**src/rtl/module_sumador_segmentado.sv**
```systemverilog
// module_sumador_segmentado: pipelined adder/subtractor with one carry segment per stage
// and valid/ready flow control; the whole pipeline stalls while the output is held.
module module_sumador_segmentado #(
  parameter int ANCHO  = 8,
  parameter int ETAPAS = 2
) (
  input  logic             clk_i,
  input  logic             rst_n_i,
  input  logic             valid_i,
  output logic             listo_o,
  input  logic [ANCHO-1:0] A,
  input  logic [ANCHO-1:0] B,
  input  logic             resta_i,
  output logic [ANCHO-1:0] S,
  output logic             cout_o,
  output logic             desborde_o,
  output logic             valid_o,
  input  logic             listo_i
);
  localparam int E = (ETAPAS < 1) ? 1 : ETAPAS;
  localparam int W = ANCHO / E;
  if (ETAPAS < 1 || ANCHO % E != 0) begin : g_chk
    $error("ANCHO must be a multiple of ETAPAS and ETAPAS >= 1");
  end
  logic [ANCHO-1:0] a_q [E], b_q [E], s_q [E], a_d [E], b_d [E], s_d [E], s_e [E];
  logic             v_q [E], c_q [E], r_q [E], v_d [E], c_d [E], r_d [E], c_e [E];
  logic [W:0]       t [E];
  logic             o_q, o_d, avance;
  assign avance  = !valid_o || listo_i;
  assign listo_o = avance;
  // a/b travel whole; stage k consumes slice k and merges its result into the partial sum
  always_comb begin
    a_d[0] = A;
    b_d[0] = resta_i ? ~B : B;
    s_e[0] = '0;
    c_e[0] = resta_i;
    r_d[0] = resta_i;
    v_d[0] = valid_i;
    for (int k = 1; k < E; k++) begin
      a_d[k] = a_q[k-1];
      b_d[k] = b_q[k-1];
      s_e[k] = s_q[k-1];
      c_e[k] = c_q[k-1];
      r_d[k] = r_q[k-1];
      v_d[k] = v_q[k-1];
    end
    for (int k = 0; k < E; k++) begin
      t[k] = {1'b0, a_d[k][k*W +: W]} + {1'b0, b_d[k][k*W +: W]} + {{W{1'b0}}, c_e[k]};
      s_d[k] = s_e[k];
      s_d[k][k*W +: W] = t[k][W-1:0];
      c_d[k] = t[k][W];
    end
    o_d = (a_d[E-1][ANCHO-1] == b_d[E-1][ANCHO-1]) && (s_d[E-1][ANCHO-1] != a_d[E-1][ANCHO-1]);
  end
  always_ff @(posedge clk_i or negedge rst_n_i) begin
    if (!rst_n_i) begin
      for (int k = 0; k < E; k++) begin
        a_q[k] <= '0;
        b_q[k] <= '0;
        s_q[k] <= '0;
        c_q[k] <= 1'b0;
        r_q[k] <= 1'b0;
        v_q[k] <= 1'b0;
      end
      o_q <= 1'b0;
    end else if (avance) begin
      for (int k = 0; k < E; k++) begin
        a_q[k] <= a_d[k];
        b_q[k] <= b_d[k];
        s_q[k] <= s_d[k];
        c_q[k] <= c_d[k];
        r_q[k] <= r_d[k];
        v_q[k] <= v_d[k];
      end
      o_q <= o_d;
    end
  end
  assign S          = s_q[E-1];
  assign cout_o     = c_q[E-1];
  assign valid_o    = v_q[E-1];
  assign desborde_o = o_q;
endmodule

```
**config.mk**
```make
export PLATFORM = ihp-sg13g2
export DESIGN_NAME = module_sumador_segmentado
export DESIGN_NICKNAME = d
export VERILOG_FILES = /design/src/rtl/module_sumador_segmentado.sv
export SDC_FILE = /design/constraint.sdc
export NUM_CORES = 1
export LEC_CHECK = 0
export BUFFER_PORTS_ARGS = -buffer_cell sg13g2_buf_2
export CORE_AREA = 18 18 99 102
export CTS_BUF_LIST = sg13g2_buf_2 sg13g2_buf_4 sg13g2_buf_8
export CTS_CLUSTER_SIZE = 8
export DETAILED_ROUTE_END_ITERATION = 8
export DIE_AREA = 0 0 117 120
export PLACE_DENSITY = 0.71
export SLEW_MARGIN = 20
export SYNTH_ARGS = -nofsm -noshare
export SYNTH_HDL_FRONTEND = slang
export SYNTH_SLANG_ARGS = --single-unit
```
**constraint.sdc**
```tcl
create_clock -name clk_i -period 1.15 [get_ports clk_i]
set_input_delay 0 -clock clk_i [delete_from_list [all_inputs] [get_ports clk_i]]
set_output_delay 0 -clock clk_i [all_outputs]
set_load 0.005 [all_outputs]
```
==> results of run 1 <==
-- placed cells by master, fill, tap and decap left out --
master	n
a21o_1	5
a21oi_1	12
a21oi_2	3
a221oi_1	4
a22oi_1	2
and3_1	1
buf_1	14
buf_2	32
buf_4	6
dfrbpq_1	24
dfrbpq_2	1
dlygate4sd3_1	4
inv_1	8
inv_2	1
inv_8	1
mux2_1	10
nand2_1	12
nand2b_1	3
nand2b_2	1
nand3_1	3
nand3b_1	1
nor2_1	14
nor2_2	1
nor2b_1	2
nor3_1	1
o21ai_1	12
or2_1	4
or3_1	1
xnor2_1	15
xor2_1	7
-- stage by stage --
stage / util (%) / power, uW / area [um2] / cells
2_1_floorplan: - / 1850 / 2640 / 155
3_3_place_gp: 46.1 / 2060 / 2950 / 192
3_5_place_dp: 46.1 / 2070 / 2950 / 192
4_1_cts: 48.5 / 2430 / 3110 / 204
5_1_grt: 48.7 / 2540 / 3120 / 205
6_report: 48.7 / 2410 / 3120 / 205
-- final timing paths --
check	from	depth (start not counted)	to
max	c_e[0]$_DFFE_PN0P_	7	cout_o$_DFFE_PN0P_
min	A[3]	3	c_e[0]$_DFFE_PN0P_
max reg2reg	c_e[0]$_DFFE_PN0P_	7	cout_o$_DFFE_PN0P_
min reg2reg	v_d[0]$_DFFE_PN0P_	1	valid_o$_DFFE_PN0P_
max in group asynchronous	rst_n_i	2	S[7]$_DFFE_PN0P_
min in group asynchronous	rst_n_i	1	b_d[5]$_DFFE_PN0P_
-- area by class of cell --
class	count	area share, %
Multi-Input combinational cell	114	40.9
Sequential cell	25	39.4
Timing Repair Buffer	51	15.1
Clock buffer	5	2.33
Inverter	7	1.69
Clock inverter	3	0.524
-- routing by layer --
metal | track usage [%] | up-vias | routed length [um]
Metal1 | - | 643 | -
Metal3 | 6.99 | 9 | 1890
Metal5 | 0 | - | 0
Metal2 | 11.6 | 452 | 2410
Metal4 | 0 | 0 | 26
-- sequential cells by signal, summed over array words and instances (netlist names) --
name / flops
cout_o: 1
valid_o: 1
s_d: 4
a_d: 4
S: 8
desborde_o: 1
v_d: 1
b_d: 4
c_e: 1
-- power breakdown --
| group | internal (uW) | switching [uW] | total (uW) |
|---|---|---|---|
| clock network | 168 | 182 | 350 |
| logic | 297 | 236 | 533 |
| registers | 1440 | 88.5 | 1530 |
-- critical path, delay by kind of cell, from the launching register on --
family	cells	cell delay (ps)
flops	1	220
mux	1	100
compound gates	5	520
buf+inv	1	120
-- cells by family after synthesis --
group / after synthesis
DFF: 25
xor gates and xnor gates: 22
and+or+nand+nor: 44
buffers and inverters: 16
AOI/OAI and AO/OA: 38
muxes: 10
-- repair_timing --
item / in CTS / in global routing
endpoints found under the hold margin: 4 / 0
endpoints found under the setup margin: 0 / 1
gates resized for setup: 0 / 1
setup buffers: 0 / 1
hold buffers: 4 / 0
==> flow_metrics.py, run 1 <==
metrics = {
    "status": {
        "outcome": "complete, no violations",
    },
    "die": {
        "core_um2": 6400,
        "ios": 33,
        "die_h_um": 120,
        "num_rows": 21,
        "die_area_um2": 14000,
        "die_w_um": 117,
        "start_util_pct": 41.3,
        "tapCellCount": 0,
    },
    "sta": {
        "hold_viol": 0,
        "clock_skew_ps": 2.11,
        "finalMaxSlewViolations": 0,
        "fin_crit_sh_pct": 93.6,
        "worst_pin_slew_ps": 239,
        "drv_fanout": 0,
        "maxSlewHeadroom_pct": 90.5,
        "setup_tns_ps": 0,
        "hold_ws_ps": 3.99,
        "finalCriticalPeriod_ps": 1080,
        "max_freq_mhz": 929,
        "setup_viol": 0,
        "finalWorstSetupSlack_ps": 73.1,
        "rsz0062_at_grt": "false",
    },
    "global_routing": {
        "antenna_found_initial": 0,
        "first_global_vias": 1156,
        "gr-total-overflow": 0,
        "grt_pass1_wl_um": 6950,
        "grt_start_max_net_pins": 9,
        "grt_util_all_layers_pct": 4.48,
    },
    "synthesis": {
        "ys.flop_type": "dfrbpq_1",
        "postSynthAreaPerCell_um2": 17.1,
        "yosysTopAreaCellShare_pct": 46.3,
        "yosys.area.top_type": "dfrbpq_1",
        "yosysSeqAreaShare_pct": 46.3,
        "yosysWarnings": 1,
        "synthTopCellsByArea": "dfrbpq_1, xnor2_1, mux2_1",
        "synthXorXnorAreaFrac_pct": 12.1,
        "yosys.cell_types.count": 29,
        "synth_comb_area_leader": "compound AO/OA/AOI/OAI gates",
        "synthTopCellsByCount": "dfrbpq_1, xnor2_1, nor2_1",
        "synth_compound_area_share_pct": 15.3,
        "synth_most_common_cell": "dfrbpq_1",
        "synth_fp_nets": 176,
        "synth_seq_cells": 25,
        "synthMuxAreaShare_pct": 6.86,
        "synth_area_um2": 2640,
        "synthSimpleGateAreaFrac_pct": 14.0,
        "netlist_instances": 155,
    },
    "clocking": {
        "cts-root-buf": "buf_4",
        "htree_levels": 2,
        "cts_tree": "built",
        "clock_sinks": 25,
        "clk_pin_slew_worst_paths_ps": 50,
        "clock_latency_ps": 190,
        "cts_buffer_depth": 2,
        "cts_buffers": 5,
    },
    "routing": {
        "drtPass1Iterations": 4,
        "wl_per_cell_um": 21.1,
        "drc_errors": 0,
        "vias_per_cell": 5.39,
        "ant_nets": 0,
        "dr.first_iter.drc_count": 53,
        "vias": 1104,
        "wl_um": 4320,
    },
    "setup_path": {
        "crit_top_cell": "o21ai_1",
        "cp_cell_sequence": "a21o_1 > o21ai_1 > a221oi_1 > buf_1 > o21ai_1 > o21ai_1 > mux2_1",
        "startpoint_type": "flip-flop",
        "slowest_delay_ps": 220,
        "r2r_setup_slack_ps": 70,
        "worstPathMaxFanout": 4,
        "end_kind": "flip-flop",
        "critPathRequiredTime_ps": 1230,
        "critPathSlowestCell": "dfrbpq_1",
        "cp_data_arrival_time_ps": 1160,
        "critical_path_class": "flip-flop to flip-flop",
    },
    "job": {
        "drv_cap": 0,
    },
    "final_layout": {
        "regArea_um2": 1230,
        "nets": 225,
        "syn_to_final_growth_pct": 17.8,
        "fillers": 380,
        "antenna_cells": 0,
        "drive_above_1_share_pct": 22.4,
        "multi_input_area_um2": 1280,
    },
    "placed_design": {
        "place.gp.congestion": 0.497,
        "hpwl_um": 3440,
        "dp_slack_ps": 78.4,
        "port_buffers": 32,
    },
    "worst_hold_path": {
        "holdCritPathClass": "input pin to flip-flop",
    },
    "power_and_ir_drop": {
        "power_density_nw_per_um2": 774,
        "peakVddDrop_v": 0.00279,
        "p_leak_uw": 0.223,
    },
}
Note: power is estimated with default switching activity, not from simulation.
==> run 2, diff against run 1 <==
Settings changed: ABC_AREA from default to 1, CORE_AREA 18 18 99 102 to 18 18 94 97, DIE_AREA 0 0 117 120 to 0 0 112 115, PLACE_DENSITY 0.71 to 0.72.
==> flow_metrics.py, run 2 <==
metrics = {
    "global_routing": {
        "first_global_vias": 1068,
        "grt.metal4_usage_pct": 0,
        "grt_start_max_net_pins": 9,
        "use_metal2_pct": 13.0,
        "gr-total-overflow": 0,
        "use_metal3_pct": 6.38,
        "busiest_layer": "Metal2",
        "grt_util_all_layers_pct": 4.61,
        "antenna_found_initial": 0,
        "grt_pass1_wl_um": 6420,
    },
    "synthesis": {
        "yosysWarnings": 1,
        "yosys.area.top_type": "dfrbpq_1",
        "synthTopCellsByArea": "dfrbpq_1, nand2_1, xnor2_1",
        "yosysSeqAreaShare_pct": 52.1,
        "synthTopCellsByCount": "nand2_1, dfrbpq_1, xnor2_1",
        "synth_most_common_cell": "nand2_1",
        "synth_area_um2": 2350,
        "ys.flop_type": "dfrbpq_1",
        "synth_fp_nets": 159,
        "netlist_instances": 138,
        "yosysTopAreaCellShare_pct": 52.1,
        "postSynthAreaPerCell_um2": 17.0,
        "synth_seq_cells": 25,
        "yosys.cell_types.count": 22,
    },
    "routing": {
        "vias_per_cell": 5.25,
        "vias": 987,
        "drtPass1Iterations": 4,
        "wl_per_cell_um": 20.8,
        "ant_nets": 0,
        "drc_errors": 0,
        "wl_um": 3910,
        "dr.first_iter.drc_count": 28,
    },
    "final_layout": {
        "final_common_cell": "buf_2",
        "drive_above_1_share_pct": 25.5,
        "syn_to_final_growth_pct": 19.8,
        "nets": 208,
        "largest_reg_flops": 8,
        "final_cell_mix": "buf_2, nand2_1, dfrbpq_1",
        "antenna_cells": 0,
    },
    "setup_path": {
        "critical_path_class": "flip-flop to output pin",
        "cp_data_arrival_time_ps": 950,
        "reg2reg_depth": 9,
        "end_kind": "output pin",
        "r2r_setup_slack_ps": 200,
        "worstPathMaxFanout": 8,
        "critPathRequiredTime_ps": 1150,
        "startpoint_type": "flip-flop",
    },
    "die": {
        "start_util_pct": 41.3,
        "num_rows": 20,
        "tapCellCount": 0,
        "ios": 33,
        "die_w_um": 112,
        "die_area_um2": 12900,
        "die_h_um": 115,
        "core_um2": 5700,
    },
    "sta": {
        "maxSlewHeadroom_pct": 91.5,
        "finalMaxSlewViolations": 0,
        "finalCriticalPeriod_ps": 951,
        "fin_crit_sh_pct": 82.7,
        "setup_viol": 0,
        "drv_fanout": 0,
        "rsz0062_at_grt": "false",
        "max_freq_mhz": 1050,
        "hold_viol": 0,
        "worst_pin_slew_ps": 214,
        "setup_tns_ps": 0,
        "clock_skew_ps": 3.85,
    },
    "job": {
        "drv_cap": 0,
    },
    "power_and_ir_drop": {
        "p_leak_uw": 0.192,
        "power_density_nw_per_um2": 822,
        "peakVddDrop_v": 0.00684,
        "power_uw": 2320,
    },
    "clocking": {
        "clock_latency_ps": 200,
        "htree_levels": 2,
        "cts_buffers": 5,
        "clk_pin_slew_worst_paths_ps": 50,
        "cts_tree": "built",
        "cts_resized": 0,
        "cts_buffer_depth": 2,
        "cts-root-buf": "buf_4",
        "clock_sinks": 25,
    },
    "worst_hold_path": {
        "holdCritPathClass": "input pin to flip-flop",
        "whs_path_depth": 3,
    },
    "placed_design": {
        "place.gp.congestion": 0.487,
        "hpwl_um": 3160,
        "port_buffers": 32,
    },
    "status": {
        "outcome": "complete, no violations",
    },
}
run 2: changes by cell type in the layout (fill, tap and decap cells not counted), sizes merged, moves of 3 or more:
cell    delta
nand2     +17
a21oi      -8
buf        -6
nor2b      +6
a21o       -5
xor2       -5
a221oi     -4
inv        +4
mux2       -4
nor2       -4
or2        -4
nand3      +3
run 2: final cells by class:
class / count / area [um2]
clock buffer: 5 / 72.6
clock inverter: 3 / 16.3
fill: 361 / 2880
inverter: 11 / 61.7
multi-input combinational: 97 / 987
sequential: 25 / 1220
timing repair buffer: 47 / 455
run 2: worst max-delay path, stage by stage (launching register included):
cell	delay, ps
dfrbpq_1	190
nor2b_1	200
inv_2	120
buf_2	150
buf_2	90
run 2: report_power, final:
group          internal [uW]  switching (uW)  total [uW]
sequential              1420            67.0        1490
clock                    168             189         357
combinational            250             222         472
total                   1840             477        2320
run 2: final timing paths:
kind	from	end
max	valid_o$_DFFE_PN0P_	listo_o
min	B[7]	b_d[7]$_DFFE_PN0P_
max reg2reg	a_d[4]$_DFFE_PN0P_	desborde_o$_DFFE_PN0P_
min reg2reg	v_d[0]$_DFFE_PN0P_	valid_o$_DFFE_PN0P_
max in group asynchronous	rst_n_i	s_d[0]$_DFFE_PN0P_
min in group asynchronous	rst_n_i	c_e[0]$_DFFE_PN0P_
run 2: per-layer routing:
layer	part of all wire, %	vias up	wire (um)
Metal5	0	-	0
Metal4	0.87	0	34
Metal3	40	12	1560
Metal2	59	412	2310
Metal1	-	563	-
run 2: stage by stage:
| stage | setup slack (ps) | utilization [%] | hold WS, ps | cell area, um2 | cells |
|---|---|---|---|---|---|
| final | 199 | 49.5 | 11.3 | 2820 | 188 |
| after global routing | 72.8 | 49.5 | 9.25 | 2820 | 188 |
| after CTS | 176 | 49.2 | 3.37 | 2800 | 187 |
| after detailed placement | 220 | 46.2 | 194 | 2630 | 174 |
| after global placement | 251 | 46.2 | 182 | 2630 | 174 |
| after floorplan | 315 | - | 97.0 | 2350 | 138 |
run 2: kinds of logic (layout without fill, tap and decap cells):
family          count (synthesis)  in the layout  synth area share (%)
compound gates                 18             18                  7.48
flops                          25             25                  52.1
buf+inv                        16             66                  5.94
simple gates                   58             58                  20.6
mux                             6              6                  4.63
xor+xnor                       15             15                  9.26
run 2: repair_timing:
item | 4_1_cts | 5_1_grt
setup buffers | 0 | 0
hold buffers | 5 | 1
endpoints found under the hold margin | 5 | 1
==> run 3, diff against run 2 <==
Clock period 1.15 ns to 1 ns, I/O delays scaled along.
==> flow_metrics.py, run 3 (synthesis results as in run 2) <==
metrics = {
    "status": {
        "outcome": "complete, no violations",
    },
    "die": {
        "core_um2": 5700,
        "die_w_um": 112,
        "start_util_pct": 41.3,
        "die_area_um2": 12900,
        "die_h_um": 115,
        "tapCellCount": 0,
        "num_rows": 20,
        "ios": 33,
    },
    "placed_design": {
        "hpwl_um": 3220,
        "place.gp.congestion": 0.487,
        "port_buffers": 32,
    },
    "sta": {
        "clock_skew_ps": 4.14,
        "finalMaxSlewViolations": 0,
        "rsz0062_at_grt": "true",
        "maxSlewHeadroom_pct": 91.3,
        "hold_viol": 0,
        "hold_ws_ps": 16.4,
        "finalCriticalPeriod_ps": 917,
        "worst_pin_slew_ps": 218,
        "max_freq_mhz": 1090,
        "fin_crit_sh_pct": 91.7,
        "drv_fanout": 0,
        "setup_viol": 0,
    },
    "global_routing": {
        "grt_pass1_wl_um": 6520,
        "first_global_vias": 1086,
        "antenna_found_initial": 0,
        "grt_start_max_net_pins": 9,
        "gr-total-overflow": 0,
        "grt_util_all_layers_pct": 4.83,
    },
    "routing": {
        "vias": 1018,
        "wl_per_cell_um": 21.3,
        "wl_um": 4090,
        "drtPass1Iterations": 4,
        "dr.first_iter.drc_count": 42,
        "ant_nets": 0,
        "route.metal4.wl_um": 47,
        "wl_metal3_um": 1590,
        "drc_errors": 0,
        "wl_metal2_um": 2450,
        "vias_per_cell": 5.30,
    },
    "setup_path": {
        "worstPathMaxFanout": 3,
        "critical_path_class": "input pin to flip-flop",
        "end_kind": "flip-flop",
        "critPathRequiredTime_ps": 1080,
        "startpoint_type": "input pin",
        "cp_data_arrival_time_ps": 1000,
    },
    "clocking": {
        "cts_tree": "built",
        "cts_buffers": 5,
        "cts_buffer_depth": 2,
        "clock_latency_ps": 200,
        "cts-root-buf": "buf_4",
        "clock_sinks": 25,
        "clk_pin_slew_worst_paths_ps": 50,
        "cts_setup_buffers": 0,
        "htree_levels": 2,
    },
    "final_layout": {
        "nets": 212,
        "drive_above_1_share_pct": 28.6,
        "final_common_cell": "buf_2",
        "fillers": 348,
        "final_cell_mix": "buf_2, nand2_1, dfrbpq_1",
        "regArea_um2": 1230,
        "antenna_cells": 0,
        "largest_reg_flops": 8,
        "multi_input_area_um2": 998,
        "syn_to_final_growth_pct": 23.7,
    },
    "power_and_ir_drop": {
        "peakVddDrop_v": 0.00457,
        "power_uw": 2700,
        "p_leak_uw": 0.189,
        "power_density_nw_per_um2": 930,
    },
    "worst_hold_path": {
        "holdCritPathClass": "input pin to flip-flop",
    },
    "job": {
        "drv_cap": 0,
    },
}
run 3: cell count changes in the layout (fill, tap and decap cells not counted), sizes merged:
cell / delta
buf: +3
dlygate4sd3: +1
run 3: path summary, 6_finish.rpt:
check / start / end / slack (ps) / depth (start not counted)
worst max-delay path: A[0] / s_d[3]$_DFFE_PN0P_ / 80 / 10
min in group asynchronous: rst_n_i / S[5]$_DFFE_PN0P_ / 40 / 1
worst min register to register: v_d[0]$_DFFE_PN0P_ / valid_o$_DFFE_PN0P_ / 290 / 2
worst min-delay path: B[7] / b_d[7]$_DFFE_PN0P_ / 20 / 3
worst max register to register: a_d[4]$_DFFE_PN0P_ / desborde_o$_DFFE_PN0P_ / 100 / 9
max in group asynchronous: rst_n_i / s_d[0]$_DFFE_PN0P_ / 670 / 2
run 3: worst max-delay path: stages:
cell and delay (ps):
dlygate4sd3_1 360, buf_2 80, nor2_1 100, a21oi_2 70, a21oi_2 110, nor2b_2 60
nor2b_2 70, nand2b_2 50, nand3_1 50, nand2_1 50
run 3: layer usage:
| metal | track usage, % | share of wire [%] |
|---|---|---|
| Metal2 | 13.8 | 60 |
| Metal4 | 0 | 1.2 |
| Metal3 | 6.57 | 39 |
| Metal5 | 0 | 0 |
run 3: report_power, final:
part / internal [uW] / total [uW] / switching, uW
clock: 194 / 411 / 217
combinational: 310 / 575 / 265
sequential: 1640 / 1720 / 81.2
total: 2140 / 2700 / 563
run 3: layout make-up:
type | instances | area share [%]
clock buffers | 5 | 2.50
inverters | 11 | 2.12
repair buffers | 51 | 18.3
multi-input cells | 97 | 34.3
clock inverters | 3 | 0.561
flip-flops and latches | 25 | 42.2
run 3: what timing repair did:
action | CTS | global route
endpoints found under the setup margin | 0 | 3
hold buffers | 5 | 2
resized for setup | 0 | 5
endpoints found under the hold margin | 5 | 2
run 3: per-stage QoR:
stage | utilization, % | setup TNS [ps] | instances | setup slack, ps | cell area [um2]
global route | 51.1 | -5.89 | 192 | -5.89 | 2910
CTS | 50.2 | 0 | 190 | 46.5 | 2860
floorplan | - | 0 | 138 | 165 | 2350
finish | 51.1 | 0 | 192 | 83.2 | 2910
global placement | 47.2 | 0 | 177 | 119 | 2690
detailed placement | 47.2 | 0 | 177 | 45.6 | 2690
